Note: the PDK is modified. The flow below ran on ASAP7 with modified .lib files, in which the cells' delays, pin capacitances and power were randomly rescaled. The results are therefore not those of the original ASAP7. The other PDK files (.lef, .gds, wire RC) are unchanged.

--- src/rtl/uart_frame_tx.sv ---
// UART transmitter that sends the lowest L bytes of a word as back-to-back characters,
// most-significant byte first, each byte LSB first, with optional parity and 1-2 stop bits.
module uart_frame_tx #(
    parameter int CLK_DIV   = 434,
    parameter int N_BYTES   = 4,
    parameter int DATA_BITS = 8,
    parameter int PARITY    = 0,
    parameter int STOP_BITS = 1
) (
    input  logic                           clk,
    input  logic                           rst_n,
    input  logic                           s_valid,
    output logic                           s_ready,
    input  logic [N_BYTES*DATA_BITS-1:0]   s_data,
    input  logic [$clog2(N_BYTES+1)-1:0]   s_len,
    output logic                           txd,
    output logic                           busy,
    output logic                           done
);

    localparam int W      = N_BYTES * DATA_BITS;
    localparam int BAUD_W = $clog2(CLK_DIV);
    localparam int BIT_W  = $clog2(DATA_BITS);
    localparam int BYTE_W = (N_BYTES > 1) ? $clog2(N_BYTES) : 1;
    localparam int LEN_W  = $clog2(N_BYTES + 1);

    typedef enum logic [2:0] {
        S_IDLE,
        S_START,
        S_DATA,
        S_PAR,
        S_STOP
    } state_e;

    state_e              state_q, state_d;
    logic [BAUD_W-1:0]   baud_q,  baud_d;
    logic [BIT_W-1:0]    bit_q,   bit_d;
    logic [BYTE_W-1:0]   byte_q,  byte_d;
    logic [W-1:0]        data_q,  data_d;
    logic                txd_q,   txd_d;
    logic                done_q,  done_d;

    logic [LEN_W-1:0]     eff_len;
    logic [LEN_W-1:0]     len_m1;
    logic [DATA_BITS-1:0] cur_byte;
    logic [BIT_W-1:0]     bit_nx;
    logic                 baud_wrap;
    logic                 par_bit;

    // A zero or out-of-range length means a full-width burst.
    always_comb begin
        if (s_len == '0 || s_len > LEN_W'(N_BYTES)) begin
            eff_len = LEN_W'(N_BYTES);
        end else begin
            eff_len = s_len;
        end
        len_m1 = eff_len - LEN_W'(1);
    end

    assign cur_byte  = data_q[byte_q*DATA_BITS +: DATA_BITS];
    assign bit_nx    = bit_q + BIT_W'(1);
    assign baud_wrap = (baud_q == BAUD_W'(CLK_DIV - 1));
    assign par_bit   = (PARITY == 1) ? ~(^cur_byte) : (^cur_byte);

    // txd_d always holds the level of the bit the next state will drive, so txd stays registered.
    always_comb begin
        // NOTE: every next-state signal gets a default first; otherwise the
        // untouched branches would infer latches.
        state_d = state_q;
        baud_d  = baud_q;
        bit_d   = bit_q;
        byte_d  = byte_q;
        data_d  = data_q;
        txd_d   = txd_q;
        done_d  = 1'b0;

        if (state_q == S_IDLE) begin
            txd_d = 1'b1;
            if (s_valid) begin
                data_d  = s_data;
                byte_d  = BYTE_W'(len_m1);
                baud_d  = '0;
                bit_d   = '0;
                state_d = S_START;
                txd_d   = 1'b0;
            end
        end else if (!baud_wrap) begin
            baud_d = baud_q + BAUD_W'(1);
        end else begin
            baud_d = '0;
            unique case (state_q)
                S_START: begin
                    state_d = S_DATA;
                    bit_d   = '0;
                    txd_d   = cur_byte[0];
                end
                S_DATA: begin
                    if (bit_q == BIT_W'(DATA_BITS - 1)) begin
                        bit_d = '0;
                        if (PARITY != 0) begin
                            state_d = S_PAR;
                            txd_d   = par_bit;
                        end else begin
                            state_d = S_STOP;
                            txd_d   = 1'b1;
                        end
                    end else begin
                        bit_d = bit_nx;
                        txd_d = cur_byte[bit_nx];
                    end
                end
                S_PAR: begin
                    state_d = S_STOP;
                    bit_d   = '0;
                    txd_d   = 1'b1;
                end
                S_STOP: begin
                    if (bit_q == BIT_W'(STOP_BITS - 1)) begin
                        bit_d = '0;
                        if (byte_q != '0) begin
                            byte_d  = byte_q - BYTE_W'(1);
                            state_d = S_START;
                            txd_d   = 1'b0;
                        end else begin
                            state_d = S_IDLE;
                            done_d  = 1'b1;
                            txd_d   = 1'b1;
                        end
                    end else begin
                        bit_d = bit_nx;
                        txd_d = 1'b1;
                    end
                end
                default: begin
                    state_d = S_IDLE;
                    txd_d   = 1'b1;
                end
            endcase
        end
    end

    // NOTE: the payload register is reset along with the control state; it is a
    // handful of flops, not a RAM, and a clean value eases debug after an abort.
    always_ff @(posedge clk or negedge rst_n) begin
        if (!rst_n) begin
            state_q <= S_IDLE;
            baud_q  <= '0;
            bit_q   <= '0;
            byte_q  <= '0;
            data_q  <= '0;
            txd_q   <= 1'b1;
            done_q  <= 1'b0;
        end else begin
            // NOTE: sequential state uses non-blocking assignments only, so every
            // flop samples the pre-edge value of its inputs.
            state_q <= state_d;
            baud_q  <= baud_d;
            bit_q   <= bit_d;
            byte_q  <= byte_d;
            data_q  <= data_d;
            txd_q   <= txd_d;
            done_q  <= done_d;
        end
    end

    assign s_ready = (state_q == S_IDLE);
    assign busy    = (state_q != S_IDLE);
    assign txd     = txd_q;
    assign done    = done_q;

endmodule
--- config.mk ---
export PLATFORM = asap7
export DESIGN_NAME = uart_frame_tx
export DESIGN_NICKNAME = d
export VERILOG_FILES = /design/src/rtl/uart_frame_tx.sv
export SDC_FILE = /design/constraint.sdc
export NUM_CORES = 1
export LEC_CHECK = 0
export BUFFER_PORTS_ARGS = -buffer_cell BUFx2_ASAP7_75t_R
export CAP_MARGIN = 20
export CORE_AREA = 1 1 13.5 7.5
export CORNER = TC
export CTS_BUF_LIST = BUFx8_ASAP7_75t_R
export CTS_CLUSTER_DIAMETER = 25
export DETAILED_ROUTE_END_ITERATION = 16
export DIE_AREA = 0 0 14.5 8.5
export GPL_TIMING_DRIVEN = 1
export PLACE_DENSITY = 0.77
export SLEW_MARGIN = 0
export SYNTH_ARGS = -nofsm -noshare
export SYNTH_HDL_FRONTEND = slang
export SYNTH_SLANG_ARGS = --single-unit
export TC_NLDM_LIB_FILES = /design/modified/asap7sc7p5t_AO_RVT_TT_nldm_211120.lib /design/modified/asap7sc7p5t_INVBUF_RVT_TT_nldm_220122.lib /design/modified/asap7sc7p5t_OA_RVT_TT_nldm_211120.lib /design/modified/asap7sc7p5t_SIMPLE_RVT_TT_nldm_211120.lib /design/modified/asap7sc7p5t_SEQ_RVT_TT_nldm_220123.lib
--- constraint.sdc ---
# times in ps, capacitances in fF
create_clock -name clk -period 380 [get_ports clk]
set_input_delay 76 -clock clk [delete_from_list [all_inputs] [get_ports clk]]
set_output_delay 76 -clock clk [all_outputs]
set_load 0.5 [all_outputs]
--- asap7_excerpts/config.mk ---
# From asap7/config.mk (excerpt)
# A value set with ?= is a default, which the design's own settings replace.
export DONT_USE_CELLS          = *x1p*_ASAP7* *xp*_ASAP7*
export DONT_USE_CELLS          += SDF* ICG*
export IO_PLACER_H             ?= M4
export IO_PLACER_V             ?= M5
export MIN_ROUTING_LAYER       ?= M2
export MIN_CLK_ROUTING_LAYER   ?= M4
export MAX_ROUTING_LAYER       ?= M7
--- asap7_excerpts/tech.lef ---
# From asap7/lef/asap7_tech_1x_201209.lef (excerpt)
LAYER M1
  TYPE ROUTING ;
  DIRECTION VERTICAL ;
  PITCH 0.036 ;
  WIDTH 0.018 ;
END M1
LAYER M2
  TYPE ROUTING ;
  DIRECTION HORIZONTAL ;
  WIDTH 0.018 ;
  PITCH 0.045 0.036 ;
END M2
LAYER M3
  TYPE ROUTING ;
  DIRECTION VERTICAL ;
  PITCH 0.036 ;
  WIDTH 0.018 ;
END M3
LAYER M4
  TYPE ROUTING ;
  DIRECTION HORIZONTAL ;
  PITCH 0.048 ;
  WIDTH 0.024 ;
END M4
LAYER M5
  TYPE ROUTING ;
  DIRECTION VERTICAL ;
  PITCH 0.048 ;
  WIDTH 0.024 ;
END M5
LAYER M6
  TYPE ROUTING ;
  DIRECTION HORIZONTAL ;
  PITCH 0.064 ;
  WIDTH 0.032 ;
END M6
LAYER M7
  TYPE ROUTING ;
  DIRECTION VERTICAL ;
  PITCH 0.064 ;
  WIDTH 0.032 ;
  TYPE ROUTING ;
  DIRECTION VERTICAL ;
END M7
# From asap7/lef/asap7sc7p5t_28_R_1x_220121a.lef (excerpt)
SITE asap7sc7p5t
  CLASS CORE ;
  SIZE 0.054 BY 0.270 ;
END asap7sc7p5t
--- asap7_excerpts/setRC.tcl ---
# From asap7/setRC.tcl (excerpt)
# Resistance in kohm and capacitance in fF, per um of wire. Final timing uses extracted values instead.
set_layer_rc -layer M2 -resistance 4.62311E-02 -capacitance 1.84542E-01
set_layer_rc -layer M3 -resistance 3.63251E-02 -capacitance 1.53955E-01
set_layer_rc -layer M4 -resistance 2.03083E-02 -capacitance 1.89434E-01
set_layer_rc -layer M5 -resistance 1.93005E-02 -capacitance 1.71593E-01
set_layer_rc -layer M6 -resistance 1.18619E-02 -capacitance 1.76146E-01
set_layer_rc -layer M7 -resistance 1.25311E-02 -capacitance 1.47030E-01
set_wire_rc -signal -resistance 3.23151E-02 -capacitance 1.73323E-01
set_wire_rc -clock -resistance 5.13971E-02 -capacitance 1.44549E-01
--- asap7_excerpts/modified/cells.lib ---
/* modified .lib (not the original values) */
/* Excerpt of the modified library that the flow read. Cells: for some kinds of gate, the type with
   the most instances after synthesis. It also covers part of the worst setup path after layout.
   Some of that path's arcs have their delay table, with only the index points near the path's slews
   and loads. The other tables are samples, cut to their first index points. Units and nominal
   conditions, the same in each file, are given once. Everything else is left out. */
/* /design/modified/asap7sc7p5t_AO_RVT_TT_nldm_211120.lib (modified) */
library (asap7sc7p5t_AO_RVT_TT_nldm_211120) {
  delay_model : table_lookup;
  capacitive_load_unit (1,ff);
  leakage_power_unit : "1pW";
  time_unit : "1ps";
  voltage_unit : "1V";
  nom_voltage : 0.7;
  lu_table_template (delay_template_7x7_x1) {
    variable_1 : input_net_transition;
    variable_2 : total_output_net_capacitance;
  }
  power_lut_template (power_template_7x7_x1) {
    variable_1 : input_transition_time;
    variable_2 : total_output_net_capacitance;
  }
  cell (AO21x1_ASAP7_75t_R) {
    area : 0.08748;
    leakage_power () {
      value : 242.666;
    }
    pin (Y) {
      direction : output;
      function : "(A1 * A2) + (B)";
      timing () {
        related_pin : "A1";
        timing_sense : positive_unate;
        timing_type : combinational;
        cell_rise (delay_template_7x7_x1) {
          index_1 ("5, 10, 20");
          index_2 ("0.72, 1.44, 2.88");
          values ( \
            "15.1456, 18.1183, 23.5201", \
            "16.152, 19.1233, 24.52", \
            "18.0006, 20.975, 26.3828" \
          );
        }
      }
      internal_power () {
        related_pin : "B";
        when : "(!A1 * !A2)";
        rise_power (power_template_7x7_x1) {
          index_1 ("5, 10, 20");
          index_2 ("0.72, 1.44");
          values ( \
            "0.123308, 0.128254", \
            "0.118233, 0.122899", \
            "0.11326, 0.117193" \
          );
        }
      }
    }
    pin (A1) {
      direction : input;
      capacitance : 0.706152;
    }
    pin (A2) {
      direction : input;
      capacitance : 0.723925;
    }
    pin (B) {
      direction : input;
      capacitance : 0.724836;
    }
  }
}
/* /design/modified/asap7sc7p5t_INVBUF_RVT_TT_nldm_220122.lib (modified) */
library (asap7sc7p5t_INVBUF_RVT_TT_nldm_211120) {
  lu_table_template (delay_template_7x7_x1) {
    variable_1 : input_net_transition;
    variable_2 : total_output_net_capacitance;
  }
  cell (BUFx2_ASAP7_75t_R) {
    area : 0.0729;
    leakage_power () {
      value : 145.976;
    }
    pin (Y) {
      direction : output;
      function : "A";
      timing () {
        related_pin : "A";
        timing_sense : positive_unate;
        timing_type : combinational;
        cell_fall (delay_template_7x7_x1) {
          index_1 ("40, 80, 160");
          index_2 ("1.44, 2.88, 5.76");
          values ( \
            "26.6387, 29.411, 34.061", \
            "34.4525, 37.4393, 42.3287", \
            "45.2697, 48.5802, 53.8238" \
          );
        }
      }
    }
    pin (A) {
      direction : input;
      capacitance : 0.694563;
    }
  }
  cell (INVx1_ASAP7_75t_R) {
    area : 0.04374;
    leakage_power () {
      value : 51.1588;
    }
    pin (Y) {
      direction : output;
      function : "!A";
    }
    pin (A) {
      direction : input;
      capacitance : 0.750113;
    }
  }
  cell (INVx2_ASAP7_75t_R) {
    area : 0.05832;
    pin (Y) {
      direction : output;
      function : "!A";
      timing () {
        related_pin : "A";
        timing_sense : negative_unate;
        timing_type : combinational;
        cell_fall (delay_template_7x7_x1) {
          index_1 ("20, 40, 80");
          index_2 ("5.76, 11.52, 23.04");
          values ( \
            "15.3907, 23.3147, 39.2209", \
            "20.5968, 29.5486, 45.3835", \
            "27.7444, 39.7545, 57.7173" \
          );
        }
      }
    }
    pin (A) {
      direction : input;
      capacitance : 1.4433;
    }
  }
}
/* /design/modified/asap7sc7p5t_OA_RVT_TT_nldm_211120.lib (modified) */
library (asap7sc7p5t_OA_RVT_TT_nldm_211120) {
  lu_table_template (delay_template_7x7_x1) {
    variable_1 : input_net_transition;
    variable_2 : total_output_net_capacitance;
  }
  cell (OA211x2_ASAP7_75t_R) {
    area : 0.11664;
    leakage_power () {
      value : 274.112;
    }
    pin (Y) {
      direction : output;
      function : "(A1 * B * C) + (A2 * B * C)";
      timing () {
        related_pin : "A1";
        timing_sense : positive_unate;
        timing_type : combinational;
        cell_rise (delay_template_7x7_x1) {
          index_1 ("5, 10");
          index_2 ("1.44, 2.88, 5.76");
          values ( \
            "21.3603, 24.7597, 30.4354", \
            "22.5044, 25.9081, 31.577" \
          );
        }
      }
    }
    pin (A1) {
      direction : input;
      capacitance : 0.624758;
    }
    pin (A2) {
      direction : input;
      capacitance : 0.661642;
    }
    pin (B) {
      direction : input;
      capacitance : 0.504079;
    }
    pin (C) {
      direction : input;
      capacitance : 0.517701;
    }
  }
}
/* /design/modified/asap7sc7p5t_SIMPLE_RVT_TT_nldm_211120.lib (modified) */
library (asap7sc7p5t_SIMPLE_RVT_TT_nldm_211120) {
  lu_table_template (delay_template_7x7_x1) {
    variable_1 : input_net_transition;
    variable_2 : total_output_net_capacitance;
  }
  power_lut_template (power_template_7x7_x1) {
    variable_1 : input_transition_time;
    variable_2 : total_output_net_capacitance;
  }
  cell (AND2x4_ASAP7_75t_R) {
    area : 0.1458;
    pin (Y) {
      direction : output;
      function : "(A * B)";
      timing () {
        related_pin : "A";
        timing_sense : positive_unate;
        timing_type : combinational;
        cell_fall (delay_template_7x7_x1) {
          index_1 ("40, 80");
          index_2 ("5.76, 11.52, 23.04");
          values ( \
            "25.5661, 29.5253, 36.7351", \
            "32.8521, 36.9582, 44.2846" \
          );
        }
      }
    }
    pin (A) {
      direction : input;
      capacitance : 1.39104;
    }
    pin (B) {
      direction : input;
      capacitance : 1.34153;
    }
  }
  cell (AND3x1_ASAP7_75t_R) {
    area : 0.08748;
    leakage_power () {
      value : 199.505;
    }
    pin (Y) {
      direction : output;
      function : "(A * B * C)";
    }
    pin (A) {
      direction : input;
      capacitance : 0.802067;
    }
    pin (B) {
      direction : input;
      capacitance : 0.7521;
    }
    pin (C) {
      direction : input;
      capacitance : 0.751114;
    }
  }
  cell (NAND2x1_ASAP7_75t_R) {
    area : 0.08748;
    leakage_power () {
      value : 152.363;
    }
    pin (Y) {
      direction : output;
      function : "(!A) + (!B)";
      internal_power () {
        related_pin : "B";
        rise_power (power_template_7x7_x1) {
          index_1 ("5, 10");
          index_2 ("0.72, 1.44, 2.88");
          values ( \
            "0.285026, 0.296364, 0.305547", \
            "0.273812, 0.282696, 0.292971" \
          );
        }
      }
    }
    pin (A) {
      direction : input;
      capacitance : 1.0793;
    }
    pin (B) {
      direction : input;
      capacitance : 1.07946;
    }
  }
  cell (NAND2x2_ASAP7_75t_R) {
    area : 0.1458;
    pin (Y) {
      direction : output;
      function : "(!A) + (!B)";
      timing () {
        related_pin : "B";
        timing_sense : negative_unate;
        timing_type : combinational;
        cell_rise (delay_template_7x7_x1) {
          index_1 ("10, 20");
          index_2 ("5.76, 11.52, 23.04");
          values ( \
            "11.7257, 18.8, 32.7626", \
            "13.9089, 20.9523, 35.0014" \
          );
        }
      }
    }
    pin (A) {
      direction : input;
      capacitance : 2.09503;
    }
    pin (B) {
      direction : input;
      capacitance : 2.22308;
    }
  }
  cell (NOR2x1_ASAP7_75t_R) {
    area : 0.08748;
    leakage_power () {
      value : 163.305;
    }
    pin (Y) {
      direction : output;
      function : "(!A * !B)";
      timing () {
        related_pin : "A";
        timing_sense : negative_unate;
        timing_type : combinational;
        cell_rise (delay_template_7x7_x1) {
          index_1 ("5, 10");
          index_2 ("0.72, 1.44");
          values ( \
            "7.97669, 10.388", \
            "9.26898, 11.6994" \
          );
        }
      }
    }
    pin (A) {
      direction : input;
      capacitance : 1.30177;
    }
    pin (B) {
      direction : input;
      capacitance : 1.32233;
    }
  }
  cell (OR3x1_ASAP7_75t_R) {
    area : 0.08748;
    leakage_power () {
      value : 169.913;
    }
    pin (Y) {
      direction : output;
      function : "(A) + (B) + (C)";
      timing () {
        related_pin : "A";
        timing_sense : positive_unate;
        timing_type : combinational;
        cell_rise (delay_template_7x7_x1) {
          index_1 ("5, 10, 20");
          index_2 ("0.72, 1.44, 2.88");
          values ( \
            "12.2403, 15.0558, 20.4062", \
            "13.782, 16.5921, 21.951", \
            "16.427, 19.2439, 24.6087" \
          );
        }
      }
    }
    pin (A) {
      direction : input;
      capacitance : 0.733471;
    }
    pin (B) {
      direction : input;
      capacitance : 0.685797;
    }
    pin (C) {
      direction : input;
      capacitance : 0.686152;
    }
  }
  cell (TIEHIx1_ASAP7_75t_R) {
    area : 0.04374;
    leakage_power () {
      value : 0.982053;
    }
    pin (H) {
      direction : output;
      function : "1";
    }
  }
  cell (XOR2x2_ASAP7_75t_R) {
    area : 0.16038;
    leakage_power () {
      value : 318.262;
    }
    pin (Y) {
      direction : output;
      function : "(A * !B) + (!A * B)";
      timing () {
        related_pin : "A";
        timing_sense : positive_unate;
        timing_type : combinational;
        when : "!B";
        cell_rise (delay_template_7x7_x1) {
          index_1 ("5, 10");
          index_2 ("1.44, 2.88, 5.76");
          values ( \
            "18.8138, 22.0046, 27.473", \
            "19.7991, 22.9876, 28.4559" \
          );
        }
      }
    }
    pin (A) {
      direction : input;
      capacitance : 1.12342;
    }
    pin (B) {
      direction : input;
      capacitance : 1.18588;
    }
  }
}
/* /design/modified/asap7sc7p5t_SEQ_RVT_TT_nldm_220123.lib (modified) */
library (asap7sc7p5t_SEQ_RVT_TT_nldm_220123) {
  lu_table_template (delay_template_7x7) {
    variable_1 : input_net_transition;
    variable_2 : total_output_net_capacitance;
  }
  power_lut_template (passive_power_template_7x1) {
    variable_1 : input_transition_time;
  }
  cell (DFFASRHQNx1_ASAP7_75t_R) {
    area : 0.37908;
    leakage_power () {
      value : 637.707;
    }
    pin (QN) {
      direction : output;
      function : "IQN";
      timing () {
        related_pin : "CLK";
        timing_sense : non_unate;
        timing_type : rising_edge;
        cell_fall (delay_template_7x7) {
          index_1 ("10, 20, 40");
          index_2 ("5.76, 11.52");
          values ( \
            "82.3745, 103.994", \
            "85.7377, 107.359", \
            "91.4094, 113.046" \
          );
        }
      }
    }
    pin (CLK) {
      direction : input;
      capacitance : 0.564737;
      internal_power () {
        when : "(!D * !RESETN * !SETN * !QN)";
        rise_power (passive_power_template_7x1) {
          index_1 ("5, 10, 20");
          values ( \
            "0.392511, 0.388239, 0.381065" \
          );
        }
      }
    }
    pin (D) {
      direction : input;
      capacitance : 0.685248;
    }
    pin (RESETN) {
      direction : input;
      capacitance : 0.902544;
    }
    pin (SETN) {
      direction : input;
      capacitance : 1.31693;
    }
    ff (IQN,IQNN) {
      clear : "!SETN";
      clocked_on : "CLK";
      next_state : "!D";
      preset : "!RESETN";
    }
  }
}
(results with the modified .lib)
# == After elaboration in Yosys (flattened, before gate mapping) ==
# Index checks and enable logic that the tools add are counted.
# totals
regBits,51
latch_bits,0
mem_bits_rw,0
mem_bits_ro,0
input_bits,38
out_inout_bits,4
word_cells,75
memories,0
# op_classes
n_addsub,4
n_mul,0
div,0
order_cmp,2
eq_ne,9
n_shift,1
n_mux,36
bitwise,0
reduce_logical,16
# op_table
cell,count
$shiftx 32x6->8,1
$mux 3,10
$mux 9,3
$mux 2,7
$mux 1,12
$pmux 3 s4,1
$reduce_bool 2->1,5
$add 9x1->9 const B,1
$eq 9x9->1 const B,1
$logic_not 3->1,3
$pmux 3 s3,1
$eq 3x2->1 const B,2
$eq 3x3->1 const B,2
$ne 3x3->1 const B,2
$reduce_and 5->1,1
$lt 3x4->1 const B,1
$reduce_and 4->1,1
$reduce_bool 4->1,1
$sub 2x1->2 const B,2
$add 3x1->3 const B,1
$bmux 1 s3,1
$eq 3x1->1 const B,1
$gt 3x3->1 const B,1
$pmux 1 s3,1
other kinds (6),6

# == Depth between registers and ports, before layout ==
# depth
ltp_word,7
mapped_depth,9
mapped_depth_nobuf,7

# == Least setup slack after synthesis ==
# OpenSTA, ideal clock, no wires.
# synth_timing
path_type,register -> register
start,reg baud_q[4]
end,reg bit_q[1]
setup_time_ps,8.8
arrival_ps,264.1
required_ps,371.2
path_slack_ps,107.2
stages_incl_launch_ff,7
n_path_buf,1
period_less_slack_ps,272.8
cell_sequence,DFFASRHQNx1 OR5x1 OA21x2 BUFx6f OR3x1 AO21x1 AO32x1
# synth_via
elab_chain_cells,3
# synth_rtl
item,line_no,text
from (decl),36,"logic [BAUD_W-1:0] baud_q, baud_d;"
from (signal assigned),157,baud_q <= baud_d;
$eq 9x9->1,62,assign baud_wrap = (baud_q == BAUD_W'(CLK_DIV - 1));
$reduce_bool 2->1 (no source line),-,
$reduce_and 3->1 (no source line),-,
to (signal assigned),158,bit_q <= bit_d;
to (decl),37,"logic [BIT_W-1:0] bit_q, bit_d;"
# No other way between the ends.
# A chain may end at the register's enable or synchronous reset.

# == Worst setup path in the final report ==
# layout_timing
start,reg state_q[0]
end,out s_ready
# layout_via
elab_chain_cells,1
# layout_rtl
item,line_no,text
from (decl),35,"state_e state_q, state_d;"
from (signal assigned),156,state_q <= state_d;
$logic_not 3->1,166,assign s_ready = (state_q == S_IDLE);
to (decl),13,"output logic s_ready,"
# No other way between the ends.

# == Use of the excerpt's cells after synthesis ==
# synth_cell_usage
cell,count,area_um2
DFFASRHQNx1,51,19.333
AO21x1,48,4.199
NAND2x1,28,2.449
INVx1,28,1.225
NOR2x1,25,2.187
AND3x1,19,1.662
OA211x2,18,2.100
OR3x1,11,0.962
BUFx2,11,0.802
XOR2x2,1,0.160
AND2x4,1,0.146
NAND2x2,1,0.146
INVx2,1,0.058
TIEHIx1,1,0.044
other types (15),60,6.401
all cells,304,41.874

# == Slew, load and delay along the final worst setup path ==
# Loads are pin plus wire capacitance. Wire resistance can move a delay away from a plain table lookup.
# layout_path_start
path_type,register -> output
launch_clk_at_ps,44.9
# layout_arcs
cell,arc,edges,input_wire_delay_ps,input_slew_ps,output_load_fF,arc_delay_ps,t_out_ps
DFFASRHQNx1,CLK->QN,rise->fall,0.0,17.5,7.92,92.8,137.7
AND2x4,A->Y,fall->fall,0.4,73.0,7.61,32.7,170.8
NAND2x2,B->Y,fall->rise,0.5,14.9,9.39,16.7,187.9
INVx2,A->Y,rise->fall,1.0,38.3,15.63,33.5,222.4
BUFx2,A->Y,fall->fall,2.7,53.0,0.83,28.0,253.1
# layout_path_end
arrival_ps,253.2
required_ps,304.0
path_slack_ps,50.8

(results with the modified .lib)
==> results.sh <==
export IMPL_drc=0
export IMPL_dp_slack_ps=69.2
export IMPL_post_route_period_util_pct=86.6
export IMPL_core_area_sq_um=77.5
export IMPL_slowest_stage="DFFASRHQNx1"
export IMPL_worst_pin_slew_ps=164
export IMPL_cp_cell_sequence="AND2x4, NAND2x2, INVx2, BUFx2"
export IMPL_cts_tree="built"
export IMPL_fin_area_sq_um=48.8
export IMPL_fin_ws_ps=50.8
export IMPL_wl_microns=815
export IMPL_start_kind="flip-flop"
export IMPL_max_vdd_ir_drop_uv=3450
export IMPL_synth_adder_area_share_pct=0
export IMPL_dpl_hpwl_microns=610
export IMPL_grt_remaining_overflow=0
export IMPL_numCtsBuffers=5
export IMPL_crit_path_max_fanout=14
export IMPL_clock_latency_ps=46
export IMPL_clkSlewWorstSetupHoldPaths_ps=18
export IMPL_status="complete, no violations"
export IMPL_cts_max_level=2
export IMPL_final_hold_viol_count=0
export IMPL_finalWeightedCongestion=0.553
export IMPL_fmax_mhz=3040
export IMPL_dieArea_sq_um=123
export IMPL_final_layout_size_suffix_gt1_share_pct=25.8
export IMPL_r2r_slack_ps=66
export IMPL_syn_area_sq_um=41.9
export IMPL_die_h_microns=8.50
export IMPL_wl_m4_microns=99
export IMPL_drt_wirelength_per_cell_microns=1.86
export IMPL_synth_compound_area_share_pct=23.2
export IMPL_fin_tns_setup_ps=0
export IMPL_synth_xor_area_share_pct=0.383
export IMPL_grt_pass1_wl_microns=1310
export IMPL_cts_resized_gates=0
export IMPL_critPathRequiredTime_ps=304
export IMPL_final_nets=428
export IMPL_cts_setup_buffers=0
export IMPL_slew_viol_final=0
export IMPL_synth_comb_area_leader="simple AND/OR/NAND/NOR gates"
export IMPL_p_per_area_nw_per_um2=6680
export IMPL_synth_seq_cells=51
export IMPL_critical_path_arrival_ps=253
export IMPL_postCtsHoldBufs=0
export IMPL_ant_nets=0
export IMPL_area_delta_synth_final_pct=16.6
export IMPL_cts_buffer_depth=2
export IMPL_min_period_ps=329
export IMPL_crit_type="reg2out"
export IMPL_cts_sinks=51
export IMPL_yosysWarningCount=1
export IMPL_rsz0062_at_grt="no"
export IMPL_synthArstFlopShare_pct=100
export IMPL_synthFlopType="DFFASRHQNx1"
export IMPL_wl_m3_microns=372
export IMPL_final_cell_mix="DFFASRHQNx1 (51), TIEHIx1 (51), AO21x1 (48)"
export IMPL_rows=23
export IMPL_wl_m2_microns=316
export IMPL_max_stage_delay_ps=93
export IMPL_port_buffers=41
export IMPL_synth_cells=304
export IMPL_ys_types=29
export IMPL_max_slew_margin_pct=48.9
export IMPL_io_pins=42
export IMPL_ys_seq_area_share_pct=46.2
export IMPL_vias_per_cell=6.93
export IMPL_num_vias=3030
export IMPL_root_buffer="BUFx8"
export IMPL_antenna_cells=0
export IMPL_start_util_pct=54.1
export IMPL_syn_area_per_cell_sq_um=0.138
export IMPL_setup_viol=0
export IMPL_dieWidth_microns=14.5
export IMPL_clock_skew_ps=3.09
export IMPL_cp_end_kind="output pin"
export IMPL_drt_pass1_iterations=4
export IMPL_drtIter0Drc=104
export IMPL_p_leak_nw=73.8
export IMPL_whs_ps=46.1
export IMPL_final_fill_count=410
export IMPL_grt_max_degree=37
export IMPL_maxCapViolations=0
export IMPL_grt_pass1_vias=2817
export IMPL_placed_cell_area_sq_um=47.5
export IMPL_yosys_area_share_simple_pct=23.4
export IMPL_hold_path_class="in2reg"
export IMPL_grtUsageTotal_pct=8.46
## metrics by stage
stage	util, %	std cells	power [mW]
final	63.0	437	0.326
after global routing	63.0	437	0.333
after CTS	63.0	437	0.327
after detailed placement	61.3	429	0.183
after global placement	61.3	429	0.183
after floorplan	-	354	0.170
## registers in the layout, summed over array words and instances (netlist names)
name and flops:
txd 1, done 1, bit_q 3, data_q 32, byte_q 2, state_q 3, baud_q 9
## layer usage
metal	GRT usage, %	share of wire (%)	vias to the layer above
M6	0	0	0
M1	-	-	1164
M3	15.4	46	211
M5	2.61	3.3	0
M4	2.79	12	26
M2	20.7	39	1629
M7	0	0	-
## report_power, final
| group | total, mW | internal (mW) | switching [mW] |
|---|---|---|---|
| Combinational | 0.0195 | 0.00752 | 0.0119 |
| Clock | 0.148 | 0.0855 | 0.0621 |
| Sequential | 0.159 | 0.159 | 0 |
| Total | 0.326 | 0.252 | 0.0740 |
## layout make-up
| type | instances | area (sq um) | area share, % |
|---|---|---|---|
| multi-input combinational | 204 | 19.7 | 40.3 |
| sequential | 51 | 19.3 | 39.6 |
| timing repair buffer | 48 | 3.66 | 7.50 |
| tie | 51 | 2.23 | 4.57 |
| tap | 46 | 1.34 | 2.75 |
| inverter | 29 | 1.28 | 2.63 |
| clock buffer | 7 | 1.22 | 2.51 |
| clock inverter | 1 | 0.0875 | 0.179 |
## cell families after synthesis
| kind of cell | after synthesis |
|---|---|
| AND/OR/NAND/NOR | 108 |
| AO/OA/AOI/OAI | 95 |
| flip-flops | 51 |
| buffers and inverters | 48 |
| XOR/XNOR | 1 |
| other | 1 |
## critical path: cells and delay by family, from the launching register on
family	cells	cell delay (ps)
flip-flops	1	93
AND/OR/NAND/NOR	2	49
buffers and inverters	2	61
## synthesized netlist by cell type (2+ instances only)
cell type	count	area (sq um)
DFFASRHQNx1	51	19.3
AO21x1	48	4.20
INVx1	28	1.22
NAND2x1	28	2.45
NOR2x1	25	2.19
AND3x1	19	1.66
OA211x2	18	2.10
OA21x2	12	1.22
BUFx2	11	0.802
OR3x1	11	0.962
OAI21x1	10	1.17
BUFx3	7	0.612
OR2x2	6	0.525
AND4x1	5	0.510
OR4x1	5	0.510
AND2x2	4	0.350
AO32x1	3	0.350
OR5x1	2	0.233
## path summary, 6_finish.rpt
check / from / cells after the start / end
worst max-delay path: state_q[0] / 4 / s_ready
worst min-delay path: s_data[7] / 2 / data_q[7]
worst max register to register: state_q[0] / 7 / byte_q[1]
worst min register to register: data_q[8] / 2 / data_q[8]
max in group asynchronous: rst_n / 2 / baud_q[4]
min in group asynchronous: rst_n / 1 / data_q[16]
Note: power is estimated with default switching activity, not from simulation.
